File: config.mk
export PLATFORM = asap7
export DESIGN_NAME = nubus_master_watchdog_flat
export DESIGN_NICKNAME = d
export VERILOG_FILES = /design/src/rtl/nubus_master_watchdog_if.sv /design/src/rtl/nubus_master_watchdog.sv /design/src/flat_wrapper.sv
export SDC_FILE = /design/constraint.sdc
export NUM_CORES = 1
export LEC_CHECK = 0
export BUFFER_PORTS_ARGS = -buffer_cell BUFx2_ASAP7_75t_R
export CAP_MARGIN = 20
export CORE_ASPECT_RATIO = 0.9
export CORE_MARGIN = 1
export CORE_UTILIZATION = 56
export CORNER = TC
export DETAILED_ROUTE_END_ITERATION = 10
export HOLD_SLACK_MARGIN = 15.0
export PLACE_DENSITY_LB_ADDON = 0.3
export SLEW_MARGIN = 20
export SYNTH_ARGS = -nofsm -noshare
export SYNTH_HDL_FRONTEND = slang
export SYNTH_SLANG_ARGS = --single-unit
export TNS_END_PERCENT = 5
File: constraint.sdc
# times in ps, capacitances in fF
create_clock -name nub_clkn -period 275 [get_ports nub_clkn]
set_input_delay 13.75 -clock nub_clkn [delete_from_list [all_inputs] [get_ports nub_clkn]]
set_output_delay 13.75 -clock nub_clkn [all_outputs]
set_load 5 [all_outputs]
File: src/rtl/nubus_master_watchdog_if.sv
// Handshake bundle between the NuBus master path and its transaction watchdog.
// The master modport is the watchdog's view; slave is the master controller's view.
interface nubus_master_watchdog_if;
    logic       mst_start;
    logic       mst_abort;
    logic       nub_ackn;
    logic [1:0] nub_tmn;
    logic       mst_busy;
    logic       mst_retry;
    logic       mst_done;
    logic       mst_timeout;
    logic       mst_giveup;
    logic [7:0] retry_count;

    modport master (
        input  mst_start,
        input  mst_abort,
        input  nub_ackn,
        input  nub_tmn,
        output mst_busy,
        output mst_retry,
        output mst_done,
        output mst_timeout,
        output mst_giveup,
        output retry_count
    );

    modport slave (
        output mst_start,
        output mst_abort,
        output nub_ackn,
        output nub_tmn,
        input  mst_busy,
        input  mst_retry,
        input  mst_done,
        input  mst_timeout,
        input  mst_giveup,
        input  retry_count
    );
endinterface

File: src/rtl/nubus_master_watchdog.sv
// NuBus master transaction watchdog: times START-to-ACK and reissues on TRY_AGAIN_LATER.
// Define NUBUS_RETRY_EN to build the retry/backoff path; otherwise TRY_AGAIN_LATER gives up.
module nubus_master_watchdog #(
    parameter int unsigned TIMEOUT_CYCLES = 255,
    parameter int unsigned RETRY_MAX      = 8,
    parameter int unsigned BACKOFF_CYCLES = 4
) (
    input logic                     nub_clkn,
    input logic                     nub_reset,
    nubus_master_watchdog_if.master bus
);

    localparam logic [1:0] TMN_TRY_AGAIN_LATER = 2'b00;
    localparam logic [1:0] TMN_TIMEOUT_ERROR   = 2'b01;
    localparam logic [1:0] TMN_ERROR           = 2'b10;
    localparam logic [1:0] TMN_COMPLETE        = 2'b11;

    localparam logic [15:0] TIMEOUT_LAST = 16'(TIMEOUT_CYCLES - 1);

    if (TIMEOUT_CYCLES < 2 || TIMEOUT_CYCLES > 65535 || RETRY_MAX < 1 || RETRY_MAX > 255 ||
        BACKOFF_CYCLES < 1 || BACKOFF_CYCLES > 255) begin : g_param_check
        $error("nubus_master_watchdog: parameter out of legal range");
    end

`ifdef NUBUS_RETRY_EN
    typedef enum logic [1:0] {StIdle, StWaitAck, StBackoff, StRetry} state_e;
`else
    typedef enum logic [1:0] {StIdle, StWaitAck} state_e;
`endif

    state_e      state_q;
    logic [15:0] tcnt_q;
    logic        busy_q;
    logic        done_q;
    logic        timeout_q;
    logic        giveup_q;

`ifdef NUBUS_RETRY_EN
    localparam logic [7:0]  RETRY_LAST   = 8'(RETRY_MAX);
    localparam logic [11:0] BACKOFF_BASE = 12'(BACKOFF_CYCLES);

    logic [7:0]  rcnt_q;
    logic [11:0] bcnt_q;
    logic        retry_q;
    logic [2:0]  bshift;
    logic [11:0] backoff_len;

    // rcnt_q is the pre-increment count, i.e. (new retry_count - 1); shift saturates at 4.
    assign bshift      = (rcnt_q >= 8'd4) ? 3'd4 : rcnt_q[2:0];
    assign backoff_len = BACKOFF_BASE << bshift;
`endif

    always_ff @(negedge nub_clkn or posedge nub_reset) begin
        if (nub_reset) begin
            state_q   <= StIdle;
            tcnt_q    <= '0;
            busy_q    <= 1'b0;
            done_q    <= 1'b0;
            timeout_q <= 1'b0;
            giveup_q  <= 1'b0;
`ifdef NUBUS_RETRY_EN
            rcnt_q    <= '0;
            bcnt_q    <= '0;
            retry_q   <= 1'b0;
`endif
        end else begin
            done_q    <= 1'b0;
            timeout_q <= 1'b0;
            giveup_q  <= 1'b0;
`ifdef NUBUS_RETRY_EN
            retry_q   <= 1'b0;
`endif
            // Abort outranks ACK and timeout; retry_count is left for the master to inspect.
            if (state_q != StIdle && bus.mst_abort) begin
                state_q <= StIdle;
                busy_q  <= 1'b0;
            end else begin
                unique case (state_q)
                    StIdle: begin
                        tcnt_q <= '0;
                        if (bus.mst_start) begin
                            state_q <= StWaitAck;
                            busy_q  <= 1'b1;
`ifdef NUBUS_RETRY_EN
                            rcnt_q  <= '0;
`endif
                        end
                    end
                    StWaitAck: begin
                        if (!bus.nub_ackn) begin
                            state_q <= StIdle;
                            busy_q  <= 1'b0;
                            unique case (bus.nub_tmn)
                                TMN_COMPLETE, TMN_ERROR: done_q <= 1'b1;
                                TMN_TIMEOUT_ERROR: begin
                                    done_q    <= 1'b1;
                                    timeout_q <= 1'b1;
                                end
                                TMN_TRY_AGAIN_LATER: begin
`ifdef NUBUS_RETRY_EN
                                    if (rcnt_q < RETRY_LAST) begin
                                        state_q <= StBackoff;
                                        busy_q  <= 1'b1;
                                        rcnt_q  <= rcnt_q + 8'd1;
                                        bcnt_q  <= backoff_len;
                                    end else begin
                                        done_q   <= 1'b1;
                                        giveup_q <= 1'b1;
                                    end
`else
                                    done_q   <= 1'b1;
                                    giveup_q <= 1'b1;
`endif
                                end
                                default: done_q <= 1'b1;
                            endcase
                        end else if (tcnt_q == TIMEOUT_LAST) begin
                            state_q   <= StIdle;
                            busy_q    <= 1'b0;
                            done_q    <= 1'b1;
                            timeout_q <= 1'b1;
                        end else begin
                            tcnt_q <= tcnt_q + 16'd1;
                        end
                    end
`ifdef NUBUS_RETRY_EN
                    StBackoff: begin
                        if (bcnt_q <= 12'd1) begin
                            state_q <= StRetry;
                            retry_q <= 1'b1;
                            bcnt_q  <= '0;
                        end else begin
                            bcnt_q <= bcnt_q - 12'd1;
                        end
                    end
                    StRetry: begin
                        state_q <= StWaitAck;
                        tcnt_q  <= '0;
                    end
`endif
                    default: begin
                        state_q <= StIdle;
                        busy_q  <= 1'b0;
                    end
                endcase
            end
        end
    end

    assign bus.mst_busy    = busy_q;
    assign bus.mst_done    = done_q;
    assign bus.mst_timeout = timeout_q;
    assign bus.mst_giveup  = giveup_q;
`ifdef NUBUS_RETRY_EN
    assign bus.mst_retry   = retry_q;
    assign bus.retry_count = rcnt_q;
`else
    assign bus.mst_retry   = 1'b0;
    assign bus.retry_count = '0;
`endif

endmodule

File: src/flat_wrapper.sv
// flat-port wrapper written by rule: the top's interface ports become plain ports
module nubus_master_watchdog_flat 
#(
    parameter int unsigned TIMEOUT_CYCLES = 255,
    parameter int unsigned RETRY_MAX      = 8,
    parameter int unsigned BACKOFF_CYCLES = 4
)
  (nub_clkn, nub_reset, bus_mst_start, bus_mst_abort, bus_nub_ackn, bus_nub_tmn, bus_mst_busy, bus_mst_retry, bus_mst_done, bus_mst_timeout, bus_mst_giveup, bus_retry_count);
  nubus_master_watchdog_if bus_i ();
  input logic nub_clkn;
  input logic nub_reset;
  input wire logic [$bits(bus_i.mst_start)-1:0] bus_mst_start;
  input wire logic [$bits(bus_i.mst_abort)-1:0] bus_mst_abort;
  input wire logic [$bits(bus_i.nub_ackn)-1:0] bus_nub_ackn;
  input wire logic [$bits(bus_i.nub_tmn)-1:0] bus_nub_tmn;
  output wire logic [$bits(bus_i.mst_busy)-1:0] bus_mst_busy;
  output wire logic [$bits(bus_i.mst_retry)-1:0] bus_mst_retry;
  output wire logic [$bits(bus_i.mst_done)-1:0] bus_mst_done;
  output wire logic [$bits(bus_i.mst_timeout)-1:0] bus_mst_timeout;
  output wire logic [$bits(bus_i.mst_giveup)-1:0] bus_mst_giveup;
  output wire logic [$bits(bus_i.retry_count)-1:0] bus_retry_count;
  assign bus_i.mst_start = bus_mst_start;
  assign bus_i.mst_abort = bus_mst_abort;
  assign bus_i.nub_ackn = bus_nub_ackn;
  assign bus_i.nub_tmn = bus_nub_tmn;
  assign bus_mst_busy = bus_i.mst_busy;
  assign bus_mst_retry = bus_i.mst_retry;
  assign bus_mst_done = bus_i.mst_done;
  assign bus_mst_timeout = bus_i.mst_timeout;
  assign bus_mst_giveup = bus_i.mst_giveup;
  assign bus_retry_count = bus_i.retry_count;
  nubus_master_watchdog #(.TIMEOUT_CYCLES(TIMEOUT_CYCLES), .RETRY_MAX(RETRY_MAX), .BACKOFF_CYCLES(BACKOFF_CYCLES)) u_core (.nub_clkn(nub_clkn), .nub_reset(nub_reset), .bus(bus_i));
endmodule
# [After elaboration in Yosys (flattened, before gate mapping)]
# Index checks and enable logic that the tools add are counted.
[totals] inputBits=7 regBits=22 word_cells=51 out_inout_bits=13
[op_classes] reduce_logical=8 bitwise=1 muxes=26 addsub=1 eq_ne=9
[op_table] operator="$mux 16" count=2
[op_table] operator="$pmux 16 s2" count=1
[op_table] operator="$mux 1" count=17
[op_table] operator="$add 16x1->16 const B" count=1
[op_table] operator="$eq 16x8->1 const B" count=1
[op_table] operator="$mux 2" count=4
[op_table] operator="$eq 2x1->1 const B" count=2
[op_table] operator="$eq 2x2->1 const B" count=2
[op_table] operator="$logic_not 2->1" count=2
[op_table] operator="$ne 2x2->1 const B" count=2
[op_table] operator="$ne 4x2->1 const B" count=1
[op_table] operator="$pmux 2 s2" count=1
[op_table] operator="$reduce_and 4->1" count=1
[op_table] operator="$reduce_bool 2->1" count=2
[op_table] operator="$reduce_or 4->1" count=1
[op_table] operator="$ne 3x2->1 const B" count=1
[op_table] operator="$pmux 1 s2" count=1
[op_table] operator="$reduce_and 2->1" count=1
[op_table] operator="$logic_and 1x1->1" count=1
[op_table] operator="$not 1->1" count=1

# [Longest topological paths before layout]
# Gate-level depths: netlist of the first run.
[logic_depth] depth_word=6 mapped_depth=6 ltp_nobuf=4

==> results of run 1 <==
-- state kept, by name, summed over array words and instances, names as in the netlist --
signal and flops:
u_core.bus.mst_timeout 1, u_core.tcnt_q 16, u_core.bus.mst_done 1, u_core.state_q 1
u_core.bus.mst_giveup 1
-- per-stage QoR --
step                      power [uW]  std cells
after CTS                        192        222
after global routing             200        222
final                            192        222
after detailed placement        96.0        198
after floorplan                 91.6        147
after global placement          95.8        198
-- worst max-delay path by stage --
stage / to / from / cells after the start / slack [ps]
finish: bus_mst_busy / u_core.state_q[0]$_DFFE_NP0P_ / 2 / -50
global route: bus_mst_busy / u_core.state_q[0]$_DFFE_NP0P_ / 2 / -55
global placement: u_core.tcnt_q[15]$_DFFE_NP0P_ / bus_nub_ackn / 6 / -47
detailed placement: u_core.tcnt_q[15]$_DFFE_NP0P_ / bus_nub_ackn / 6 / -49
floorplan: u_core.tcnt_q[12]$_DFFE_NP0P_ / bus_nub_ackn / 5 / -15
CTS: bus_mst_busy / u_core.state_q[0]$_DFFE_NP0P_ / 2 / -48
-- power by group --
| group | internal, uW | switching, uW | total, uW | leakage [uW] |
|---|---|---|---|---|
| clock network | 59.7 | 53.1 | 113 | 0.00143 |
| registers | 50.2 | 0.974 | 51.2 | 0.00286 |
| logic | 9.23 | 19.0 | 28.3 | 0.0122 |
| total | 119 | 73.1 | 192 | 0.0165 |
-- cell type report --
type	instances	area [sq um]	share of cell area (%)
tie	29	1.27	5.66
sequential	20	7.58	33.8
clock inverter	20	0.875	3.90
tap	38	1.11	4.94
multi-input combinational	71	7.86	35.0
timing repair buffer	27	2.39	10.7
clock buffer	4	0.656	2.93
inverter	13	0.685	3.06
-- kinds of logic after synthesis --
| logic type | synth area share, % |
|---|---|
| AOI/OAI and AO/OA | 16.8 |
| xor gates and xnor gates | 1.88 |
| buffers and inverters | 10.0 |
| DFF | 44.4 |
| other | 0.513 |
| and+or+nand+nor | 26.4 |
-- cell usage in the layout, fill, tap and decap left out, types with 4 or more instances in the layout --
cell / count
TIELOx1: 9
AND3x1: 7
OA211x2: 5
NAND2x1: 6
BUFx3: 19
OR3x1: 6
INVx1: 31
TIEHIx1: 20
DFFASRHQNx1: 20
OAI21x1: 7
NOR2x1: 5
AND2x2: 4
OR2x2: 4
BUFx2: 9
-- critical path: cells and delay by family (launching register included) --
| kind | cells | cell delay, ps |
|---|---|---|
| flops | 1 | 70 |
| buf+inv | 2 | 38 |
-- metal layers --
metal / GRT usage [%] / vias to the layer above / part of all wire [%]
M7: 0 / - / 0
M6: 0 / 0 / 0
M5: 3.93 / 0 / 3.8
M4: 3.07 / 18 / 8.5
M3: 15.1 / 86 / 50
M2: 14.8 / 679 / 37
M1: - / 507 / -
-- cells in the mapped netlist --
master,instances
AND2x2,4
OAI21x1,7
AND5x1,4
BUFx6f,2
DFFASRHQNx1,20
XOR2x2,1
AOI211x1,1
OR3x1,6
OA211x2,5
NAND2x1,6
OA31x2,1
AND4x1,3
AO21x1,3
AOI21x1,2
OR4x1,3
NOR3x1,1
NOR2x1,5
INVx1,14
AO31x2,2
AND3x2,1
OA21x2,1
BUFx2,11
OR4x2,1
OR5x2,1
XNOR2x2,1
AND3x1,7
TIELOx1,1
OR5x1,1
TIEHIx1,1
OR2x2,4
-- repair_timing --
action	in CTS	in global routing
gates resized for setup	6	0
pin swaps	0	0
setup buffers	1	0
hold endpoints to repair	0	0
setup endpoints to repair	4	4
==> flow_summary.toml, run 1 <==
[synthesis]
synth_area_per_cell_sq_um = 0.142
synth.distinct_cells = 30
yosysSeqAreaShare_pct = 44.4
yosys.area.top_type = "DFFASRHQNx1"
netlist_area_sq_um = 17.1
synth_top_area_share_pct = 44.4
synth_area_leaders = "DFFASRHQNx1 44%, OAI21x1 4.8%, BUFx2 4.7%, AND3x1 3.6%, INVx1 3.6%"
postSynthCellCount = 120
yosys_warnings = 1
synth_seq_cells = 20

[cells_and_area]
post-route-util_pct = 75.7
area.growth.synth_to_final_pct = 31.4
nFillCells = 153
design_area_sq_um = 22.4
drive_gt1_share_pct = 30.4
final_nets = 192
diodes = 0

[global_route]
grt_start_max_net_pins = 21
overflow = 0
grt_pass1_vias = 1336
grt_pass1_wl_um = 532
grt_usage_pct = 7.48

[floorplan]
fp-row-count = 19
core_sq_um = 29.6
die_y_um = 7.24
die_w_um = 7.82
die_area_sq_um = 56.6
io_pins = 20
start_util_pct = 57.6

[timing]
rsz0062_at_grt = "yes"
clock_skew_ps = 7.71
finalSetupViolCount = 4
hold_ws_ps = 74.4
hold_viol = 0
maxSlewViolCount = 0
setup_slack_ps = -49.6
tightest_slew_ps = 59.9
fin_setup_tns_ps = -144
slew_headroom_pct = 81.3

[worst_setup_path]
worstPathCellList = "INVx2 > BUFx6f"
cpPeakStageDelay_ps = 70
reg2reg_to = "u_core.tcnt_q[15]$_DFFE_NP0P_"
criticalPathCategory = "reg2out"
r2r_start = "u_core.tcnt_q[3]$_DFFE_NP0P_"
crit_path_max_fanout = 2
critPathArrivalTime_ps = 311
required_ps = 261
rr_worst_depth = 5
critPathLaunchType = "flop"
cpMaxStageDelayCell = "DFFASRHQNx1"
endpoint_kind = "primary output"
rrSetupSlack_ps = 15

[outcome]
violations = "negative setup slack"
status = "complete, but fails checks"

[clock_tree]
clock_latency_ps = 66
htree_num_levels = 1
clockRootBuffer = "BUFx2"
clk_pin_slew_ps = 15
cts_buffer_depth = 2
hold_buffers = 0
cts.sinks = 20
cts_buffers = 3
cts_tree = "done"

[route]
via_per_inst = 5.81
post-route-drc-count = 0
routed-wl-m4_um = 27
first_pass_iters = 2
wl_um = 318
ant_nets = 0
wl_m3_um = 160
wl_m2_um = 117
drt_iter0_markers = 26
vias = 1290
post_drt_wl_per_cell_um = 1.43

[hold_path]
min_path_cells = 2
holdPathEnd = "u_core.tcnt_q[2]$_DFFE_NP0P_"
min-delay-start = "u_core.tcnt_q[2]$_DFFE_NP0P_"
min_path_type = "reg2reg"

[placement]
dpl.hpwl_um = 237
place_area_sq_um = 20.7
place_congestion = 0.474
pre_cts_ws_ps = -49.3
io_buffers = 10

[power_and_ir_drop]
p_leak_uw = 0.0165
powerDensity_mw_per_mm2 = 8580
peakVddDrop_uv = 5350

[flow_run]
timing.max_cap.violations = 0
Power figures use the tool's default switching activity.
==> inputs of run 2 (changes only) <==
- BUFFER_PORTS_ARGS: -buffer_cell BUFx2_ASAP7_75t_R -> -buffer_cell BUFx4_ASAP7_75t_R
==> flow_summary.toml, run 2 (synthesis results as in run 1) <==
[flow_run]
timing.max_cap.violations = 0

[clock_tree]
cts.sinks = 20
hold_buffers = 0
cts_tree = "done"
clk_pin_slew_ps = 13
cts_buffers = 3
clock_latency_ps = 62
clockRootBuffer = "BUFx2"
cts_buffer_depth = 2
htree_num_levels = 1

[cells_and_area]
layout_commonest_cell = "INVx1"
seq_area_sq_um = 7.58
regMostFlops = "u_core.tcnt_q"
diodes = 0
final_nets = 191
final_cell_mix = "31 x INVx1, 20 x DFFASRHQNx1, 20 x TIEHIx1, 15 x BUFx3, 9 x TIELOx1"
nFillCells = 178
area.growth.synth_to_final_pct = 30.4
largest_reg_flops = 16
multiInputGateArea_sq_um = 7.86
drive_gt1_share_pct = 29.7

[global_route]
grt_pass1_vias = 1296
grt_start_max_net_pins = 21
overflow = 0
grt_usage_pct = 7.71
grt_pass1_wl_um = 541

[power_and_ir_drop]
total_power_uw = 153
powerDensity_mw_per_mm2 = 6870
peakVddDrop_uv = 4970
p_leak_uw = 0.0165

[floorplan]
die_area_sq_um = 56.6
start_util_pct = 57.6
die_y_um = 7.24
fp-row-count = 19
core_sq_um = 29.6
io_pins = 20
die_w_um = 7.82

[route]
post-route-drc-count = 0
vias = 1304
first_pass_iters = 2
wl_um = 316
routed-wl-m4_um = 36
wl_m3_um = 161
drt_iter0_markers = 41
via_per_inst = 5.93
ant_nets = 0
post_drt_wl_per_cell_um = 1.44
wl_m2_um = 107
top_layer_used = "M5"

[placement]
io_buffers = 10
place_congestion = 0.466
dpl.hpwl_um = 242

[timing]
hold_viol = 0
setup_slack_ps = -46.4
slew_headroom_pct = 81.5
maxSlewViolCount = 0
finalSetupViolCount = 4
rsz0062_at_grt = "yes"
fin_setup_tns_ps = -134
tightest_slew_ps = 59.0
clock_skew_ps = 6.55

[worst_setup_path]
critPathLaunchType = "flop"
rr_worst_depth = 5
reg2reg_to = "u_core.tcnt_q[15]$_DFFE_NP0P_"
worstPathCellList = "INVx2 > BUFx6f"
required_ps = 261
rrSetupSlack_ps = 20
cpPeakStageDelay_ps = 69
cpMaxStageDelayCell = "DFFASRHQNx1"
crit_path_max_fanout = 2
r2r_start = "u_core.tcnt_q[6]$_DFFE_NP0P_"
criticalPathCategory = "reg2out"
endpoint_kind = "primary output"
critPathArrivalTime_ps = 308

[outcome]
violations = "negative setup slack"
status = "complete, but fails checks"

[hold_path]
min_path_cells = 2
min-delay-start = "u_core.tcnt_q[2]$_DFFE_NP0P_"
min_path_type = "reg2reg"
holdPathEnd = "u_core.tcnt_q[2]$_DFFE_NP0P_"
==> run 2: worst max-delay path by stage <==
stage                                             start  depth (start not counted)                       endpoint  slack [ps]
after floorplan                            bus_nub_ackn                          5  u_core.tcnt_q[12]$_DFFE_NP0P_         -15
after global placement                     bus_nub_ackn                          6  u_core.tcnt_q[15]$_DFFE_NP0P_         -47
after detailed placement                   bus_nub_ackn                          6  u_core.tcnt_q[15]$_DFFE_NP0P_         -49
after CTS                 u_core.state_q[0]$_DFFE_NP0P_                          2                   bus_mst_busy         -48
after global routing      u_core.state_q[0]$_DFFE_NP0P_                          2                   bus_mst_busy         -54
final                     u_core.state_q[0]$_DFFE_NP0P_                          2                   bus_mst_busy         -46
==> run 2: layout make-up <==
class / instances / share of cell area, %
clock inverters: 20 / 3.93
multi-input cells: 71 / 35.3
tie cells: 29 / 5.70
flip-flops and latches: 20 / 34.1
inverters: 13 / 3.08
clock buffers: 3 / 0.983
well taps: 38 / 4.98
repair buffers: 26 / 11.9
==> run 2: per-layer routing <==
layer	vias to the layer above	global-route usage [%]
M7	-	0
M6	0	0
M5	0	3.77
M4	18	4.05
M3	85	15.2
M2	697	15.2
M1	504	-
==> run 2: report_power, final <==
part	switching, uW	internal (uW)
sequential	0.962	50.3
combinational	19.1	9.91
clock	48.9	23.7
total	69.0	83.9
==> run 2: stage by stage <==
step	hold slack [ps]	std cells	setup WS [ps]	utilization, %	instance area, sq um
2_1_floorplan	64.3	147	-14.6	-	18.6
3_3_place_gp	73.5	198	-47.1	70.9	21.0
3_5_place_dp	74.0	198	-49.1	70.9	21.0
4_1_cts	73.6	220	-47.8	75.1	22.2
5_1_grt	76.0	220	-53.6	75.1	22.2
6_report	73.8	220	-46.4	75.1	22.2
==> run 2: critical path: cells and delay by family (launching register included) <==
family	cells	cell delay, ps
flops	1	69
buf+inv	2	38
==> run 2: what timing repair did <==
| item | 4_1_cts | 5_1_grt |
|---|---|---|
| resized for setup | 8 | 0 |
| pin swaps | 0 | 0 |
| hold endpoints to repair | 0 | 0 |
| cloned | 0 | 0 |
| setup buffers | 0 | 0 |
| setup endpoints to repair | 4 | 4 |
==> inputs of run 3 (changes only) <==
- CORE_UTILIZATION: 56 -> 55
==> flow_summary.toml, run 3 (synthesis results as in run 1) <==
[timing]
fin_setup_tns_ps = -132
rsz0062_at_grt = "yes"
slew_headroom_pct = 80.5
maxSlewViolCount = 0
tightest_slew_ps = 62.2
setup_slack_ps = -46.3
clock_skew_ps = 6.91
hold_ws_ps = 73.3
finalSetupViolCount = 4
hold_viol = 0

[placement]
dpl.hpwl_um = 251
place_congestion = 0.486
io_buffers = 10

[floorplan]
die_w_um = 7.87
io_pins = 20
core_sq_um = 29.9
fp-row-count = 19
die_area_sq_um = 57.3
die_y_um = 7.28
start_util_pct = 57.0

[clock_tree]
cts_tree = "done"
clockRootBuffer = "BUFx2"
clk_pin_slew_ps = 13
cts_setup_buffers = 0
htree_num_levels = 1
cts_buffer_depth = 2
cts_buffers = 3
cts.sinks = 20
clock_latency_ps = 63

[worst_setup_path]
crit_path_max_fanout = 2
rr_worst_depth = 5
critPathLaunchType = "flop"
required_ps = 261
worstPathCellList = "INVx2 > BUFx6f"
criticalPathCategory = "reg2out"
cpPeakStageDelay_ps = 70
cpMaxStageDelayCell = "DFFASRHQNx1"
critPathArrivalTime_ps = 308
endpoint_kind = "primary output"

[cells_and_area]
final_nets = 192
regMostFlops = "u_core.tcnt_q"
layout_commonest_cell = "INVx1"
largest_reg_flops = 16
diodes = 0
drive_gt1_share_pct = 30.1
area.growth.synth_to_final_pct = 30.9
final_cell_mix = "31 x INVx1, 20 x DFFASRHQNx1, 20 x TIEHIx1, 16 x BUFx3, 9 x TIELOx1"
nFillCells = 170

[route]
post_drt_wl_per_cell_um = 1.47
post-route-drc-count = 0
wl_m2_um = 112
routed-wl-m4_um = 40
ant_nets = 0
first_pass_iters = 2
wl_um = 325
drt_iter0_markers = 5
via_per_inst = 5.92
vias = 1308
wl_m3_um = 162

[outcome]
violations = "negative setup slack"
status = "complete, but fails checks"

[global_route]
overflow = 0
grt_pass1_wl_um = 532
grt_usage_pct = 7.55
grt_pass1_vias = 1244
grt_start_max_net_pins = 21

[power_and_ir_drop]
p_leak_uw = 0.0166
powerDensity_mw_per_mm2 = 6860
peakVddDrop_uv = 3750

[hold_path]
min_path_cells = 2
min_path_type = "reg2reg"

[flow_run]
timing.max_cap.violations = 0
[run 3: per-stage QoR]
stage          total power (uW)  setup slack, ps  util, %  cell area (sq um)  cells
6_report                    153            -46.3     74.7               22.3    221
3_5_place_dp               97.8            -47.6     70.6               21.1    199
4_1_cts                     154            -47.1     74.7               22.3    221
3_3_place_gp               97.5            -46.7     70.6               21.1    199
5_1_grt                     163            -53.2     74.7               22.3    221
2_1_floorplan              91.6            -14.6        -               18.6    147
[run 3: cell type report]
| cell class | count | area, sq um | share of cell area [%] |
|---|---|---|---|
| tie | 29 | 1.27 | 5.68 |
| multi-input combinational | 71 | 7.86 | 35.2 |
| clock buffer | 3 | 0.219 | 0.979 |
| sequential | 20 | 7.58 | 33.9 |
| clock inverter | 20 | 0.875 | 3.92 |
| timing repair buffer | 27 | 2.74 | 12.3 |
| tap | 38 | 1.11 | 4.96 |
| inverter | 13 | 0.685 | 3.07 |
[run 3: worst max-delay path, delay by kind of cell, from the launching register on]
| kind | cells | cell delay [ps] |
|---|---|---|
| DFF | 1 | 70 |
| buffers and inverters | 2 | 38 |
[run 3: path summary, 6_finish.rpt]
path / from / to / slack [ps]
worst max-delay path: u_core.state_q[0]$_DFFE_NP0P_ / bus_mst_busy / -46
worst min-delay path: u_core.tcnt_q[2]$_DFFE_NP0P_ / u_core.tcnt_q[2]$_DFFE_NP0P_ / 73
worst max register to register: u_core.tcnt_q[3]$_DFFE_NP0P_ / u_core.tcnt_q[15]$_DFFE_NP0P_ / 15
worst min register to register: u_core.tcnt_q[2]$_DFFE_NP0P_ / u_core.tcnt_q[2]$_DFFE_NP0P_ / 73
max in group asynchronous: nub_reset / u_core.tcnt_q[2]$_DFFE_NP0P_ / 129
min in group asynchronous: nub_reset / u_core.tcnt_q[13]$_DFFE_NP0P_ / 121
[run 3: report_power, final]
part | total [uW] | internal, uW | switching (uW)
Combinational | 29.2 | 10.2 | 19.0
Clock | 72.9 | 23.8 | 49.1
Sequential | 51.2 | 50.3 | 0.942
[run 3: timing repair]
action                                 in CTS  in global routing
resized for setup                           8                  0
gates cloned                                0                  0
hold buffers                                0                  0
setup endpoints to repair                   4                  4
endpoints found under the hold margin       0                  0
[run 3: metal layers]
layer	share of wire, %	up-vias	global-route usage (%)
M1	-	506	-
M2	34	697	15.4
M3	50	89	15.1
M4	12	16	3.82
M5	2.8	0	2.99
M6	0	0	0
M7	0	-	0
